File: src/rtl/llc_pipe_fifo_hazard_pkg.sv
// Shared constants and helpers for the LLC inter-stage FIFO.
// Latency: n/a (declarations only).
// Backpressure: n/a.
package llc_pipe_fifo_hazard_pkg;

  // Default width of the cache set index carried alongside each stage packet.
  localparam int LLC_SET_BITS = 8;

  // Advance a circular-buffer pointer, wrapping explicitly from depth-1 to 0
  // so that non-power-of-two depths wrap correctly.
  function automatic int ptr_next(input int ptr, input int depth);
    return (ptr == depth - 1) ? 0 : ptr + 1;
  endfunction

endpackage

File: src/rtl/llc_pipe_fifo_hazard_if.sv
// Bundle of control, payload, status and hazard-query signals for one LLC stage FIFO.
// Latency: n/a (wires only).
// Backpressure: producer must honour full; pop on empty is flagged, not blocked.
interface llc_pipe_fifo_hazard_if
  import llc_pipe_fifo_hazard_pkg::*;
#(
  parameter int DATA_WIDTH = 32,
  parameter int SET_BITS   = LLC_SET_BITS,
  parameter int CNT_BITS   = 3
);
  logic                  flush;
  logic                  err_clr;
  logic                  push;
  logic [DATA_WIDTH-1:0] data_in;
  logic [SET_BITS-1:0]   set_in;
  logic                  pop;
  logic [DATA_WIDTH-1:0] data_out;
  logic [SET_BITS-1:0]   set_out;
  logic                  valid_out;
  logic                  full;
  logic                  empty;
  logic                  almost_full;
  logic [CNT_BITS-1:0]   usage;
  logic                  chk_valid;
  logic [SET_BITS-1:0]   chk_set;
  logic                  hazard;
  logic                  err_overflow;
  logic                  err_underflow;

  // Stage logic around the FIFO (producer, consumer and hazard querier).
  modport master (
    output flush, err_clr, push, data_in, set_in, pop, chk_valid, chk_set,
    input  data_out, set_out, valid_out, full, empty, almost_full, usage,
           hazard, err_overflow, err_underflow
  );

  // The FIFO itself.
  modport slave (
    input  flush, err_clr, push, data_in, set_in, pop, chk_valid, chk_set,
    output data_out, set_out, valid_out, full, empty, almost_full, usage,
           hazard, err_overflow, err_underflow
  );
endinterface

File: src/rtl/llc_set_match.sv
// Set-conflict matcher: asserts when the key equals the set of any valid entry.
// Latency: combinational.
// Backpressure: none; pure compare and OR-reduce.
module llc_set_match #(
  parameter int DEPTH    = 4,
  parameter int SET_BITS = 8
) (
  input  logic [DEPTH-1:0]               vld_i,
  input  logic [DEPTH-1:0][SET_BITS-1:0] set_i,
  input  logic [SET_BITS-1:0]            key_i,
  output logic                           match_o
);
  logic [DEPTH-1:0] hit;

  // One comparator per entry, qualified by that entry's valid bit.
  always_comb begin
    hit = '0;
    for (int i = 0; i < DEPTH; i++) begin
      hit[i] = vld_i[i] && (set_i[i] == key_i);
    end
  end

  assign match_o = |hit;
endmodule

File: src/rtl/llc_pipe_fifo_hazard.sv
// Inter-stage LLC FIFO with flush, almost-full, sticky errors and set-conflict check.
// Latency: 1 cycle write-to-read (first-word fall-through head); hazard is combinational.
// Backpressure: push dropped when full unless popped same cycle; pop on empty rejected.
module llc_pipe_fifo_hazard
  import llc_pipe_fifo_hazard_pkg::*;
#(
  parameter int DATA_WIDTH   = 32,
  parameter int DEPTH        = 4,
  parameter int SET_BITS     = LLC_SET_BITS,
  parameter int AFULL_THRESH = DEPTH - 1,
  parameter int HAZ_BYPASS   = 1,
  parameter int CNT_BITS     = $clog2(DEPTH + 1)
) (
  input logic                   clk,
  input logic                   rst,
  llc_pipe_fifo_hazard_if.slave fif
);
  localparam int PTR_W = (DEPTH > 1) ? $clog2(DEPTH) : 1;

  logic [PTR_W-1:0]               rd_ptr_q, rd_ptr_d;
  logic [PTR_W-1:0]               wr_ptr_q, wr_ptr_d;
  logic [CNT_BITS-1:0]            usage_q, usage_d;
  logic [DEPTH-1:0]               vld_q, vld_d;
  logic [DEPTH-1:0][SET_BITS-1:0] set_q;
  logic [DATA_WIDTH-1:0]          data_q [DEPTH];
  logic                           ovf_q, ovf_d;
  logic                           udf_q, udf_d;

  logic full, empty;
  logic push_ok, pop_ok;
  logic ovf_set, udf_set;
  logic stored_hit, bypass_hit;

  // Status comes only from registered occupancy, never from push/pop.
  assign full  = (usage_q == CNT_BITS'(DEPTH));
  assign empty = (usage_q == '0);

  // A full FIFO still accepts a push when the head leaves in the same cycle.
  assign push_ok = !fif.flush && fif.push && (!full || fif.pop);
  assign pop_ok  = !fif.flush && fif.pop && !empty;
  assign ovf_set = !fif.flush && fif.push && full && !fif.pop;
  assign udf_set = !fif.flush && fif.pop && empty;

  // Pointer, occupancy and per-entry valid next state; flush overrides push/pop.
  always_comb begin
    rd_ptr_d = rd_ptr_q;
    wr_ptr_d = wr_ptr_q;
    usage_d  = usage_q;
    vld_d    = vld_q;
    if (fif.flush) begin
      rd_ptr_d = '0;
      wr_ptr_d = '0;
      usage_d  = '0;
      vld_d    = '0;
    end else begin
      // Pop clears before push sets, so a full replace leaves the slot valid.
      if (pop_ok) begin
        vld_d[rd_ptr_q] = 1'b0;
        rd_ptr_d        = PTR_W'(ptr_next(int'(rd_ptr_q), DEPTH));
      end
      if (push_ok) begin
        vld_d[wr_ptr_q] = 1'b1;
        wr_ptr_d        = PTR_W'(ptr_next(int'(wr_ptr_q), DEPTH));
      end
      if (push_ok && !pop_ok) begin
        usage_d = usage_q + CNT_BITS'(1);
      end else if (pop_ok && !push_ok) begin
        usage_d = usage_q - CNT_BITS'(1);
      end
    end
  end

  // Sticky error flags; clear wins over a same-cycle set.
  always_comb begin
    ovf_d = fif.err_clr ? 1'b0 : (ovf_q | ovf_set);
    udf_d = fif.err_clr ? 1'b0 : (udf_q | udf_set);
  end

  // Control state registers.
  always_ff @(posedge clk or negedge rst) begin
    if (!rst) begin
      rd_ptr_q <= '0;
      wr_ptr_q <= '0;
      usage_q  <= '0;
      vld_q    <= '0;
      ovf_q    <= 1'b0;
      udf_q    <= 1'b0;
    end else begin
      rd_ptr_q <= rd_ptr_d;
      wr_ptr_q <= wr_ptr_d;
      usage_q  <= usage_d;
      vld_q    <= vld_d;
      ovf_q    <= ovf_d;
      udf_q    <= udf_d;
    end
  end

  // Payload and set storage; contents are don't-care until the valid bit is set.
  always_ff @(posedge clk) begin
    if (push_ok) begin
      data_q[wr_ptr_q] <= fif.data_in;
      set_q[wr_ptr_q]  <= fif.set_in;
    end
  end

  // Entries being popped this cycle are still in flight for the conflict check.
  llc_set_match #(
    .DEPTH    (DEPTH),
    .SET_BITS (SET_BITS)
  ) u_set_match (
    .vld_i   (vld_q),
    .set_i   (set_q),
    .key_i   (fif.chk_set),
    .match_o (stored_hit)
  );

  assign bypass_hit = (HAZ_BYPASS != 0) && push_ok && (fif.set_in == fif.chk_set);

  assign fif.hazard        = fif.chk_valid && (stored_hit || bypass_hit);
  assign fif.data_out      = empty ? '0 : data_q[rd_ptr_q];
  assign fif.set_out       = empty ? '0 : set_q[rd_ptr_q];
  assign fif.valid_out     = !empty;
  assign fif.full          = full;
  assign fif.empty         = empty;
  assign fif.almost_full   = (usage_q >= CNT_BITS'(AFULL_THRESH));
  assign fif.usage         = usage_q;
  assign fif.err_overflow  = ovf_q;
  assign fif.err_underflow = udf_q;
endmodule

File: src/flat_wrapper.sv
// flat-port wrapper written by rule: the top's interface ports become plain ports
module llc_pipe_fifo_hazard_flat import llc_pipe_fifo_hazard_pkg::*;
#(
  parameter int DATA_WIDTH   = 32,
  parameter int DEPTH        = 4,
  parameter int SET_BITS     = LLC_SET_BITS,
  parameter int AFULL_THRESH = DEPTH - 1,
  parameter int HAZ_BYPASS   = 1,
  parameter int CNT_BITS     = $clog2(DEPTH + 1)
)
  (clk, rst, fif_flush, fif_err_clr, fif_push, fif_data_in, fif_set_in, fif_pop, fif_chk_valid, fif_chk_set, fif_data_out, fif_set_out, fif_valid_out, fif_full, fif_empty, fif_almost_full, fif_usage, fif_hazard, fif_err_overflow, fif_err_underflow);
  llc_pipe_fifo_hazard_if #(.DATA_WIDTH(DATA_WIDTH), .SET_BITS(SET_BITS), .CNT_BITS(CNT_BITS)) fif_i ();
  input logic clk;
  input logic rst;
  input wire logic [$bits(fif_i.flush)-1:0] fif_flush;
  input wire logic [$bits(fif_i.err_clr)-1:0] fif_err_clr;
  input wire logic [$bits(fif_i.push)-1:0] fif_push;
  input wire logic [$bits(fif_i.data_in)-1:0] fif_data_in;
  input wire logic [$bits(fif_i.set_in)-1:0] fif_set_in;
  input wire logic [$bits(fif_i.pop)-1:0] fif_pop;
  input wire logic [$bits(fif_i.chk_valid)-1:0] fif_chk_valid;
  input wire logic [$bits(fif_i.chk_set)-1:0] fif_chk_set;
  output wire logic [$bits(fif_i.data_out)-1:0] fif_data_out;
  output wire logic [$bits(fif_i.set_out)-1:0] fif_set_out;
  output wire logic [$bits(fif_i.valid_out)-1:0] fif_valid_out;
  output wire logic [$bits(fif_i.full)-1:0] fif_full;
  output wire logic [$bits(fif_i.empty)-1:0] fif_empty;
  output wire logic [$bits(fif_i.almost_full)-1:0] fif_almost_full;
  output wire logic [$bits(fif_i.usage)-1:0] fif_usage;
  output wire logic [$bits(fif_i.hazard)-1:0] fif_hazard;
  output wire logic [$bits(fif_i.err_overflow)-1:0] fif_err_overflow;
  output wire logic [$bits(fif_i.err_underflow)-1:0] fif_err_underflow;
  assign fif_i.flush = fif_flush;
  assign fif_i.err_clr = fif_err_clr;
  assign fif_i.push = fif_push;
  assign fif_i.data_in = fif_data_in;
  assign fif_i.set_in = fif_set_in;
  assign fif_i.pop = fif_pop;
  assign fif_i.chk_valid = fif_chk_valid;
  assign fif_i.chk_set = fif_chk_set;
  assign fif_data_out = fif_i.data_out;
  assign fif_set_out = fif_i.set_out;
  assign fif_valid_out = fif_i.valid_out;
  assign fif_full = fif_i.full;
  assign fif_empty = fif_i.empty;
  assign fif_almost_full = fif_i.almost_full;
  assign fif_usage = fif_i.usage;
  assign fif_hazard = fif_i.hazard;
  assign fif_err_overflow = fif_i.err_overflow;
  assign fif_err_underflow = fif_i.err_underflow;
  llc_pipe_fifo_hazard #(.DATA_WIDTH(DATA_WIDTH), .DEPTH(DEPTH), .SET_BITS(SET_BITS), .AFULL_THRESH(AFULL_THRESH), .HAZ_BYPASS(HAZ_BYPASS), .CNT_BITS(CNT_BITS)) u_core (.clk(clk), .rst(rst), .fif(fif_i));
endmodule
File: config.mk
export PLATFORM = ihp-sg13g2
export DESIGN_NAME = llc_pipe_fifo_hazard_flat
export DESIGN_NICKNAME = d
export VERILOG_FILES = /design/src/rtl/llc_pipe_fifo_hazard_pkg.sv /design/src/rtl/llc_pipe_fifo_hazard_if.sv /design/src/rtl/llc_set_match.sv /design/src/rtl/llc_pipe_fifo_hazard.sv /design/src/flat_wrapper.sv
export SDC_FILE = /design/constraint.sdc
export NUM_CORES = 1
export LEC_CHECK = 0
export BUFFER_PORTS_ARGS = -buffer_cell sg13g2_buf_2
export CELL_PAD_IN_SITES_DETAIL_PLACEMENT = 0
export CELL_PAD_IN_SITES_GLOBAL_PLACEMENT = 1
export CORE_ASPECT_RATIO = 0.5
export CORE_UTILIZATION = 46
export CTS_BUF_LIST = sg13g2_buf_2
export CTS_CLUSTER_DIAMETER = 150
export DETAILED_ROUTE_END_ITERATION = 8
export GPL_ROUTABILITY_DRIVEN = 0
export GPL_TIMING_DRIVEN = 1
export PLACE_DENSITY_LB_ADDON = 0.1
export SLEW_MARGIN = 40
export SYNTH_ARGS = -nofsm -noshare
export SYNTH_HDL_FRONTEND = slang
export SYNTH_SLANG_ARGS = --single-unit
File: constraint.sdc
create_clock -name clk -period 1.3 [get_ports clk]
set_clock_uncertainty 0.15 [all_clocks]
set_input_delay 0.13 -clock clk [delete_from_list [all_inputs] [get_ports clk]]
set_output_delay 0.13 -clock clk [all_outputs]
set_load 0.005 [all_outputs]
# Word-level counts from Yosys, hierarchy flattened
# Memory sizes are Yosys's and may differ from the RTL's.
# Cells that the tools add are included.
dict set report totals {
  register_bits 45
  ramBits 128
  inputBits 55
  output_inout_bits 50
  elab_cells 91
  mem_count 1
}
# name words width rd rd_ports_with_merged_regs wr line_no
set mem_list {}
lappend mem_list {u_core.data_q 4 32 1 0 1 llc_pipe_fifo_hazard.sv:25} ;# logic [DATA_WIDTH-1:0] data_q [DEPTH];
dict set report classes {
  addsub 4
  magnitude_cmp 5
  n_eq_ne 8
  n_mux 28
  n_bitwise 5
  reduce_logical 30
}
# operator count
set op_table {}
lappend op_table {{$eq 8x8->1} 5}
lappend op_table {{$bwmux 32} 1}
lappend op_table {{$mux 32} 1}
lappend op_table {{$mux 8} 3}
lappend op_table {{$logic_and 1x1->1} 17}
lappend op_table {{$bmux 8 s2} 1}
lappend op_table {{$demux 8 s2} 1}
lappend op_table {{$mux 4} 4}
lappend op_table {{$mux 2} 6}
lappend op_table {{$mux 3} 3}
lappend op_table {{$logic_not 1->1} 6}
lappend op_table {{$lt 2x3->1 const B} 2}
lappend op_table {{$mux 1} 6}
lappend op_table {{$add 2x1->2 const B} 2}
lappend op_table {{$and 4x4->4} 1}
lappend op_table {{$demux 1 s2} 2}
lappend op_table {{$eq 2x1->1 const B} 2}
lappend op_table {{$ge 2x1->1 const B} 2}
lappend op_table {{$not 4->4} 1}
lappend op_table {{$or 4x4->4} 1}
lappend op_table {{$reduce_bool 2->1} 2}
lappend op_table {{$reduce_or 4->1} 1}
lappend op_table {{$add 3x1->3 const B} 1}
lappend op_table {{$eq 3x3->1 const B} 1}
lappend op_table {{6 further kinds} 8}

# Longest topological paths before layout
# Gate-level depths: netlist of run 1.
dict set report depth {
  word_depth 11
  depth_mapped 8
  mapped_depth_nobuf 6
}

# By module
# A second synthesis of run 1 with hierarchy kept.
dict set report unflattened {
  hier_cells 573
  area_unflattened_um2 15449.6
}
# module instances cells_each area_per_inst_um2 seq_area_each_um2
set modules_own_cells {}
lappend modules_own_cells {llc_pipe_fifo_hazard 1 528 14850.9 8475.1}
lappend modules_own_cells {llc_set_match 1 45 598.8 0.0}

# Worst setup path before layout of run 1
# OpenSTA, ideal clock, no wires.
dict set report synth_path {
  kind {reg2reg}
  from {register u_core.usage_q[1] (netlist: u_core.fif.usage[1])}
  to {register u_core.set_q[17] (netlist bit)}
  setup_ps 118
  arrival_ps 970
  t_required_ps 1032
  slack_ps 61
  stages_incl_launch_ff 9
  path_buffers 3
  period_less_slack_ps 1239
  cell_sequence {dfrbpq_1 buf_8 nor2_2 a21oi_2 nor2b_2 nand2_2 buf_8 buf_16 mux2_1}
}
dict set report synth_between {
  elab_chain_cells 4
}
# element line_no
set synth_lines {}
lappend synth_lines {{start, declared} llc_pipe_fifo_hazard.sv:22} ;# logic [CNT_BITS-1:0] usage_q, usage_d;
lappend synth_lines {{start signal, assigned} llc_pipe_fifo_hazard.sv:91} ;# usage_q <= usage_d;
lappend synth_lines {{$eq 3x3->1} llc_pipe_fifo_hazard.sv:35} ;# assign full = (usage_q == CNT_BITS'(DEPTH));
lappend synth_lines {{$logic_not 1->1} llc_pipe_fifo_hazard.sv:39} ;# assign push_ok = !fif.flush && fif.push && (!full || fif.pop);
lappend synth_lines {{$logic_or 1x1->1} llc_pipe_fifo_hazard.sv:39}
lappend synth_lines {{$logic_and 1x1->1} llc_pipe_fifo_hazard.sv:39}
lappend synth_lines {{end signal, assigned by index} llc_pipe_fifo_hazard.sv:102} ;# set_q[wr_ptr_q] <= fif.set_in;
lappend synth_lines {{end, declared} llc_pipe_fifo_hazard.sv:24} ;# logic [DEPTH-1:0][SET_BITS-1:0] set_q;
# No other way between the ends.
# A chain may end at the register's enable or synchronous reset.

# Worst setup path after layout of run 1
dict set report layout_path {
  from {register u_core.usage_q[2] (netlist: u_core.fif.usage[2])}
  to {output port fif_hazard}
}
dict set report layout_between {
  elab_chain_cells 7
}
# element line_no
set layout_lines {}
lappend layout_lines {{$eq 3x3->1} llc_pipe_fifo_hazard.sv:35}
lappend layout_lines {{$logic_not 1->1} llc_pipe_fifo_hazard.sv:39}
lappend layout_lines {{$logic_or 1x1->1} llc_pipe_fifo_hazard.sv:39}
lappend layout_lines {{$logic_and 1x1->1} llc_pipe_fifo_hazard.sv:39}
lappend layout_lines {{$logic_and 1x1->1} llc_pipe_fifo_hazard.sv:117} ;# assign bypass_hit = (HAZ_BYPASS != 0) && push_ok && (fif.set_in == fif.chk_set);
lappend layout_lines {{$logic_or 1x1->1} llc_pipe_fifo_hazard.sv:119} ;# assign fif.hazard = fif.chk_valid && (stored_hit || bypass_hit);
lappend layout_lines {{$logic_and 1x1->1} llc_pipe_fifo_hazard.sv:119}
lappend layout_lines {{end, declared} flat_wrapper.sv:30} ;# output wire logic [$bits(fif_i.hazard)-1:0] fif_hazard;
# No other way between the ends.

==> impl_metrics.csv, run 1 <==
group,metric,value,unit
route,wirelength,27.7,mm
sta,relSlewSlack,0.907,
worst_hold_path,worstHoldStart,"fif_data_in[29]",
grt,first_global_vias,6168,
place,hpwl,20.1,mm
grt,antenna_found_initial,0,
setup_path,reg2reg_from,"u_core.fif.usage[2]",
logic_synthesis,ys_seq_area_frac,0.551,
sta,finalCriticalPeriod,1.66,ns
logic_synthesis,synth-seq-cells,173,
clocking,clock_path_buffers,3,
die,placementRows,33,
logic_synthesis,synth.area.mux_share,0.291,
logic_synthesis,synth-simple-area-share,0.0546,
route,vias,5410,
finish,drive_gt1_frac,0.257,
clocking,cts_inserted_buffers,49,
worst_hold_path,hp-class,"in2reg",
sta,drv_fanout,1,
route,viasPerCell,5.29,
setup_path,critPathKind,"reg2out",
finish,final_cell_area,20300,um^2
grt,globalRoutemetal2Util,0.189,
logic_synthesis,yosysWarnings,1,
setup_path,crit_arrival,1.38,ns
grt,use_metal4,0,
grt,grt_max_degree,17,
sta,fin_ws,-0.363,ns
sta,hold_violations,0,
sta,setup_viol,187,
route,wire_per_inst,27.1,um
setup_path,setup.worst_path.start,"u_core.fif.usage[2]",
die,die_area,48200,um^2
power_and_ir_drop,p_leak,0.907,uW
status,violations,"max-fanout violations, negative setup slack",
grt,grt_pass1_wl,43.1,mm
power_and_ir_drop,power_density,661,nW/um^2
logic_synthesis,synth_xor_area_frac,0.0397,
logic_synthesis,syn_area_per_cell,26.5,um^2
setup_path,r2r_setup_slack,-0.07,ns
finish,layout.nets,1067,
sta,rsz0062_at_grt,"true",
setup_path,start_kind,"register",
worst_hold_path,holdPathStages,3,
die,core_area,32200,um^2
finish,diodes,0,
route,ant_nets,0,
place,dp_worst_setup_slack,-0.0755,ns
logic_synthesis,syn_inst,581,
setup_path,reg2reg_depth,9,
logic_synthesis,synth_ff_type,"dfrbpq_1",
die,io_pins,105,
clocking,cts.clk_slew.worst_paths,0.07,ns
grt,use_metal3,0.125,
worst_hold_path,hold_end,"u_core.data_q[0][29]",
finish,final_util,0.630,
logic_synthesis,netlist_area,15400,um^2
die,start_util,0.477,
clocking,cts_sinks,173,
logic_synthesis,synth_compound_area_frac,0.0131,
setup_path,worst-path-max-fanout,2,
die,die_w,294,um
setup_path,required,1.02,ns
sta,finalMaxSlewViolations,0,
route,dr.pass1.iters,4,
sta,tightest_slew,0.233,ns
sta,fin_setup_tns,-18.70,ns
logic_synthesis,ys_types,33,
power_and_ir_drop,fin_total_pwr,13400,uW
die,taps,0,
place,io_buffers,104,
clocking,clock-root-buffer,"buf_2",
power_and_ir_drop,vdd_drop_max,0.0149,V
setup_path,crit_path_end_kind,"primary output",
grt,busiest_layer,"Metal2",
grt,gr-usage-all-layers,0.0769,
status,status,"complete, but fails checks",
grt,grt_overflow_total,0,
run,cap_violations,0,
sta,finalCritPeriodShare,1.28,
clocking,cts_tree,"done",
route,dr.first_iter.drc_count,232,
route,drc,0,
die,die_h,164,um
sta,fmax,601,MHz
logic_synthesis,synth_comb_area_leader,"multiplexers",
clocking,clock_latency,0.44,ns
finish,areaGrowthSynthToFinish,32.0,%
place,place_area,18000,um^2
clocking,htree_levels,5,
setup_path,r2r-end,"u_core.set_q[14]",
## power by group
group / internal (uW) / switching [uW]
Combinational: 1570 / 746
Sequential: 8610 / 425
Clock: 776 / 1280
Total: 11000 / 2450
## cell families after synthesis
family	after synthesis
compound gates	21
other cells	1
xor+xnor	42
simple gates	89
flops	173
buf+inv	52
mux	203
## critical path: stages, from the launching register on
cell and delay (ns):
dfrbpq_2 0.21, buf_1 0.07, nor2b_2 0.09, a21oi_2 0.09, buf_2 0.12, nand3_1 0.07, and2_1 0.11, a21oi_2 0.10
buf_2 0.10
## cell usage after synthesis (4+ instances only)
master    count  share of area
inv_1         6         0.0021
buf_2         5         0.0030
and2_1       44          0.026
nor3_1        6         0.0035
nor4_1        6         0.0042
o21ai_1       8         0.0047
mux4_1       40          0.099
xnor2_1       6         0.0057
buf_16        4          0.012
buf_8        12          0.018
nor2_1        7         0.0033
dfrbpq_1    173           0.55
xor2_1       36          0.034
nand3_1       4         0.0024
a21oi_1      10         0.0059
mux2_1      163           0.19
buf_1        20         0.0094
buf_4         5         0.0047
nand4_1       4         0.0028
## what timing repair did
| action | CTS | global route |
|---|---|---|
| pin swaps | 14 | 6 |
| gates resized for setup | 61 | 34 |
| endpoints found under the hold margin | 178 | 0 |
| setup endpoints to repair | 89 | 209 |
| hold buffers | 47 | 0 |
| setup buffers | 14 | 8 |
## metrics by stage
stage / instances / hold WS [ns]
global placement: 893 / 0.103
CTS: 1016 / 0.0948
detailed placement: 893 / 0.105
floorplan: 740 / 0.0359
finish: 1023 / 0.123
global route: 1023 / 0.0394
## sequential cells by signal, indices dropped and copies added (netlist names)
name / cells
u_core.rd_ptr_q: 2
u_core.fif.err_overflow: 1
u_core.fif.usage: 3
u_core.set_q: 32
u_core.fif.err_underflow: 1
u_core.wr_ptr_q: 2
u_core.data_q: 128
u_core.vld_q: 4
## cell type report
class / instances / area [um^2]
clock inverters: 13 / 70.8
fillers: 1540 / 11900
tie cells: 160 / 1160
flip-flops and latches: 173 / 8500
repair buffers: 267 / 3870
clock buffers: 49 / 445
multi-input cells: 355 / 6210
inverters: 6 / 45.4
## worst max-delay path by stage
stage                                   to  slack, ns  depth (start not counted)
after CTS                       fif_hazard      -0.36                          6
after global routing            fif_hazard      -0.53                          6
after global placement          fif_hazard      -0.09                          8
after floorplan           u_core.set_q[17]       0.06                          8
final                           fif_hazard      -0.36                          8
after detailed placement        fif_hazard      -0.08                          8
## cells in the final DEF, fill, tap and decap left out, types with 2 or more instances in the layout
cell type	n
nand2_2	3
mux2_1	163
inv_1	18
buf_16	15
nor3_2	2
nand2b_2	2
buf_2	161
nor2b_2	2
nor4_1	2
nor4_2	4
nand2_1	2
nand4_1	4
nor2_2	3
nor3_1	4
nand3_1	4
nand2b_1	2
dfrbpq_1	161
a21oi_1	9
mux4_1	40
xor2_1	36
a21oi_2	2
buf_4	17
dlygate4sd3_1	47
buf_1	39
nor2_1	6
buf_8	37
o21ai_1	8
dfrbpq_2	12
and2_1	44
tiehi	160
xnor2_1	6
## per-layer routing
| metal | vias to the layer above | routed length (um) |
|---|---|---|
| Metal5 | - | 0 |
| Metal4 | 0 | 179 |
| Metal3 | 38 | 12000 |
| Metal2 | 2401 | 15600 |
| Metal1 | 2971 | - |
(Power assumes the default switching activity.)
==> inputs of run 2 (changes only) <==
- PLACE_DENSITY: unset -> 0.87
- PLACE_DENSITY_LB_ADDON: 0.1 -> unset
==> run 2 against run 1 <==
Highest routed layer is now Metal5. Critical endpoint is now fif_data_out[25]. Sequential share of layout area down 0.76 points. Largest cell class unchanged. Utilization up 1.2 points. Setup slack better by 0.087 ns. The run still ends with max-fanout violations, negative setup slack unresolved. Non-clock buffer count down 10. Fmax up 5.5%. Combinational power about the same.
==> impl_metrics.csv, run 2 (synthesis gave the netlist of run 1 again) <==
group,metric,value,unit
route,viasPerCell,5.49,
clocking,htree_levels,5,
place,hpwl,19.6,mm
grt,use_metal3,0.114,
clocking,cts_sinks,173,
die,start_util,0.477,
setup_path,slowest_delay,0.23,ns
clocking,cts_tree,"done",
worst_hold_path,hp-class,"in2reg",
sta,finalCritPeriodShare,1.21,
clocking,cts.clk_slew.worst_paths,0.06,ns
route,wirelength,28.5,mm
grt,grt_max_degree,17,
power_and_ir_drop,p_int,10900,uW
route,wire_per_inst,28.1,um
finish,final_util,0.642,
finish,top_register,"u_core.data_q",
sta,setup_viol,171,
die,die_w,294,um
setup_path,start_kind,"register",
setup_path,crit_path_end_kind,"primary output",
power_and_ir_drop,p_sw,2480,uW
grt,grt_overflow_total,0,
sta,fin_setup_tns,-15.65,ns
finish,layout_commonest_cell,"buf_2",
setup_path,crit_family,"buffers and inverters",
status,violations,"max-fanout violations, negative setup slack",
finish,top_regs,"u_core.data_q x128, u_core.set_q x32, u_core.vld_q x4",
power_and_ir_drop,p_sw_frac,0.185,
power_and_ir_drop,power_density,649,nW/um^2
setup_path,crit_arrival,1.30,ns
clocking,clock_latency,0.43,ns
finish,areaGrowthSynthToFinish,34.5,%
grt,globalRoutemetal2Util,0.199,
route,ant_nets,0,
setup_path,path_cells,"buf_8 -> or3_2 -> buf_8 -> buf_16 -> and2_2 -> buf_2",
place,placed_cells,870,
power_and_ir_drop,fin_total_pwr,13400,uW
sta,finalCriticalPeriod,1.58,ns
sta,rsz0062_at_grt,"true",
clocking,clock-root-buffer,"buf_2",
setup_path,path_buf_inv,4,
die,taps,0,
setup_path,required,1.02,ns
clocking,clock_path_buffers,3,
clocking,cts_inserted_buffers,49,
grt,busiest_layer,"Metal2",
place,io_buffers,104,
status,status,"complete, but fails checks",
sta,hold_violations,0,
die,core_area,32200,um^2
sta,finalMaxSlewViolations,0,
sta,tightest_slew,0.210,ns
setup_path,worst-path-max-fanout,8,
finish,drive_gt1_frac,0.266,
die,die_h,164,um
sta,drv_fanout,1,
route,vias,5557,
route,drc,0,
power_and_ir_drop,vdd_drop_max,0.00867,V
grt,antenna_found_initial,0,
grt,first_global_vias,6007,
setup_path,crit_top_cell,"buf_8",
run,cap_violations,0,
sta,fin_ws,-0.276,ns
die,die_area,48200,um^2
finish,diodes,0,
finish,layout.cells.non_filler,1013,
sta,relSlewSlack,0.916,
finish,layout.nets,1057,
sta,fmax,634,MHz
setup_path,critPathKind,"reg2out",
route,dr.first_iter.drc_count,251,
finish,layout_common_cells,"buf_2 (166), mux2_1 (163), tiehi (160)",
die,placementRows,33,
power_and_ir_drop,power_frac_comb,0.171,
power_and_ir_drop,p_seq_frac,0.675,
grt,grt_pass1_wl,42.6,mm
power_and_ir_drop,pwr-share-clk,0.153,
sta,timing.hold.ws,0.131,ns
route,dr.pass1.iters,4,
die,io_pins,105,
setup_path,cpMaxStageDelayCell,"or3_2",
grt,use_metal4,0,
finish,largest_register_ffs,128,
grt,gr-usage-all-layers,0.0758,
power_and_ir_drop,p_leak,0.909,uW
## run 2: worst paths after layout
kind | depth (start not counted) | start | to | slack (ns)
setup / recovery | 6 | u_core.fif.usage[2] | fif_data_out[25] | -0.28
hold / removal | 3 | fif_data_in[6] | u_core.data_q[0][6] | 0.13
hold reg to reg | 2 | u_core.fif.err_overflow | u_core.fif.err_overflow | 0.15
max in group asynchronous | 3 | rst | u_core.fif.err_underflow | 0.63
min in group asynchronous | 2 | rst | u_core.fif.usage[0] | 0.15
setup reg to reg | 8 | u_core.fif.usage[2] | u_core.set_q[17] | -0.09
## run 2: per-stage QoR
step	setup WS, ns	cell area (um^2)
6_report	-0.276	20700
3_5_place_dp	-0.0172	17900
2_1_floorplan	0.0615	16500
5_1_grt	-0.412	20700
3_3_place_gp	0.0172	17900
4_1_cts	-0.309	19700
## run 2: repair_timing
item | CTS | global route
setup buffers | 9 | 27
endpoints found under the setup margin | 45 | 198
endpoints found under the hold margin | 186 | 2
hold buffers | 46 | 1
gates resized for setup | 54 | 73
pin swaps | 8 | 15
## run 2: metal layers
layer	wire, um	part of all wire	vias up
Metal2	16900	0.59	2537
Metal4	361	0.013	2
Metal1	-	-	2945
Metal5	7	0.00025	-
Metal3	11300	0.40	73
## run 2: area by class of cell
class,instances,area (um^2)
sequential,173,8500
fill,1435,11500
clock buffer,49,445
multi-input combinational,355,6210
timing repair buffer,257,4240
tie,160,1160
clock inverter,13,70.8
inverter,6,45.4
## run 2: worst min-delay path, delay by kind of cell
family,cells,cell delay [ns]
multiplexers,1,0.09
buffers and inverters,2,0.43
## run 2: power groups by stage
stage | logic [uW] | clock network, uW | registers, uW
after global routing | 2480 | 2330 | 9150
after floorplan | 1410 | 0 | 9010
final | 2300 | 2060 | 9070
after global placement | 1890 | 0 | 9140
after detailed placement | 1910 | 0 | 9180
after CTS | 2160 | 2080 | 9060
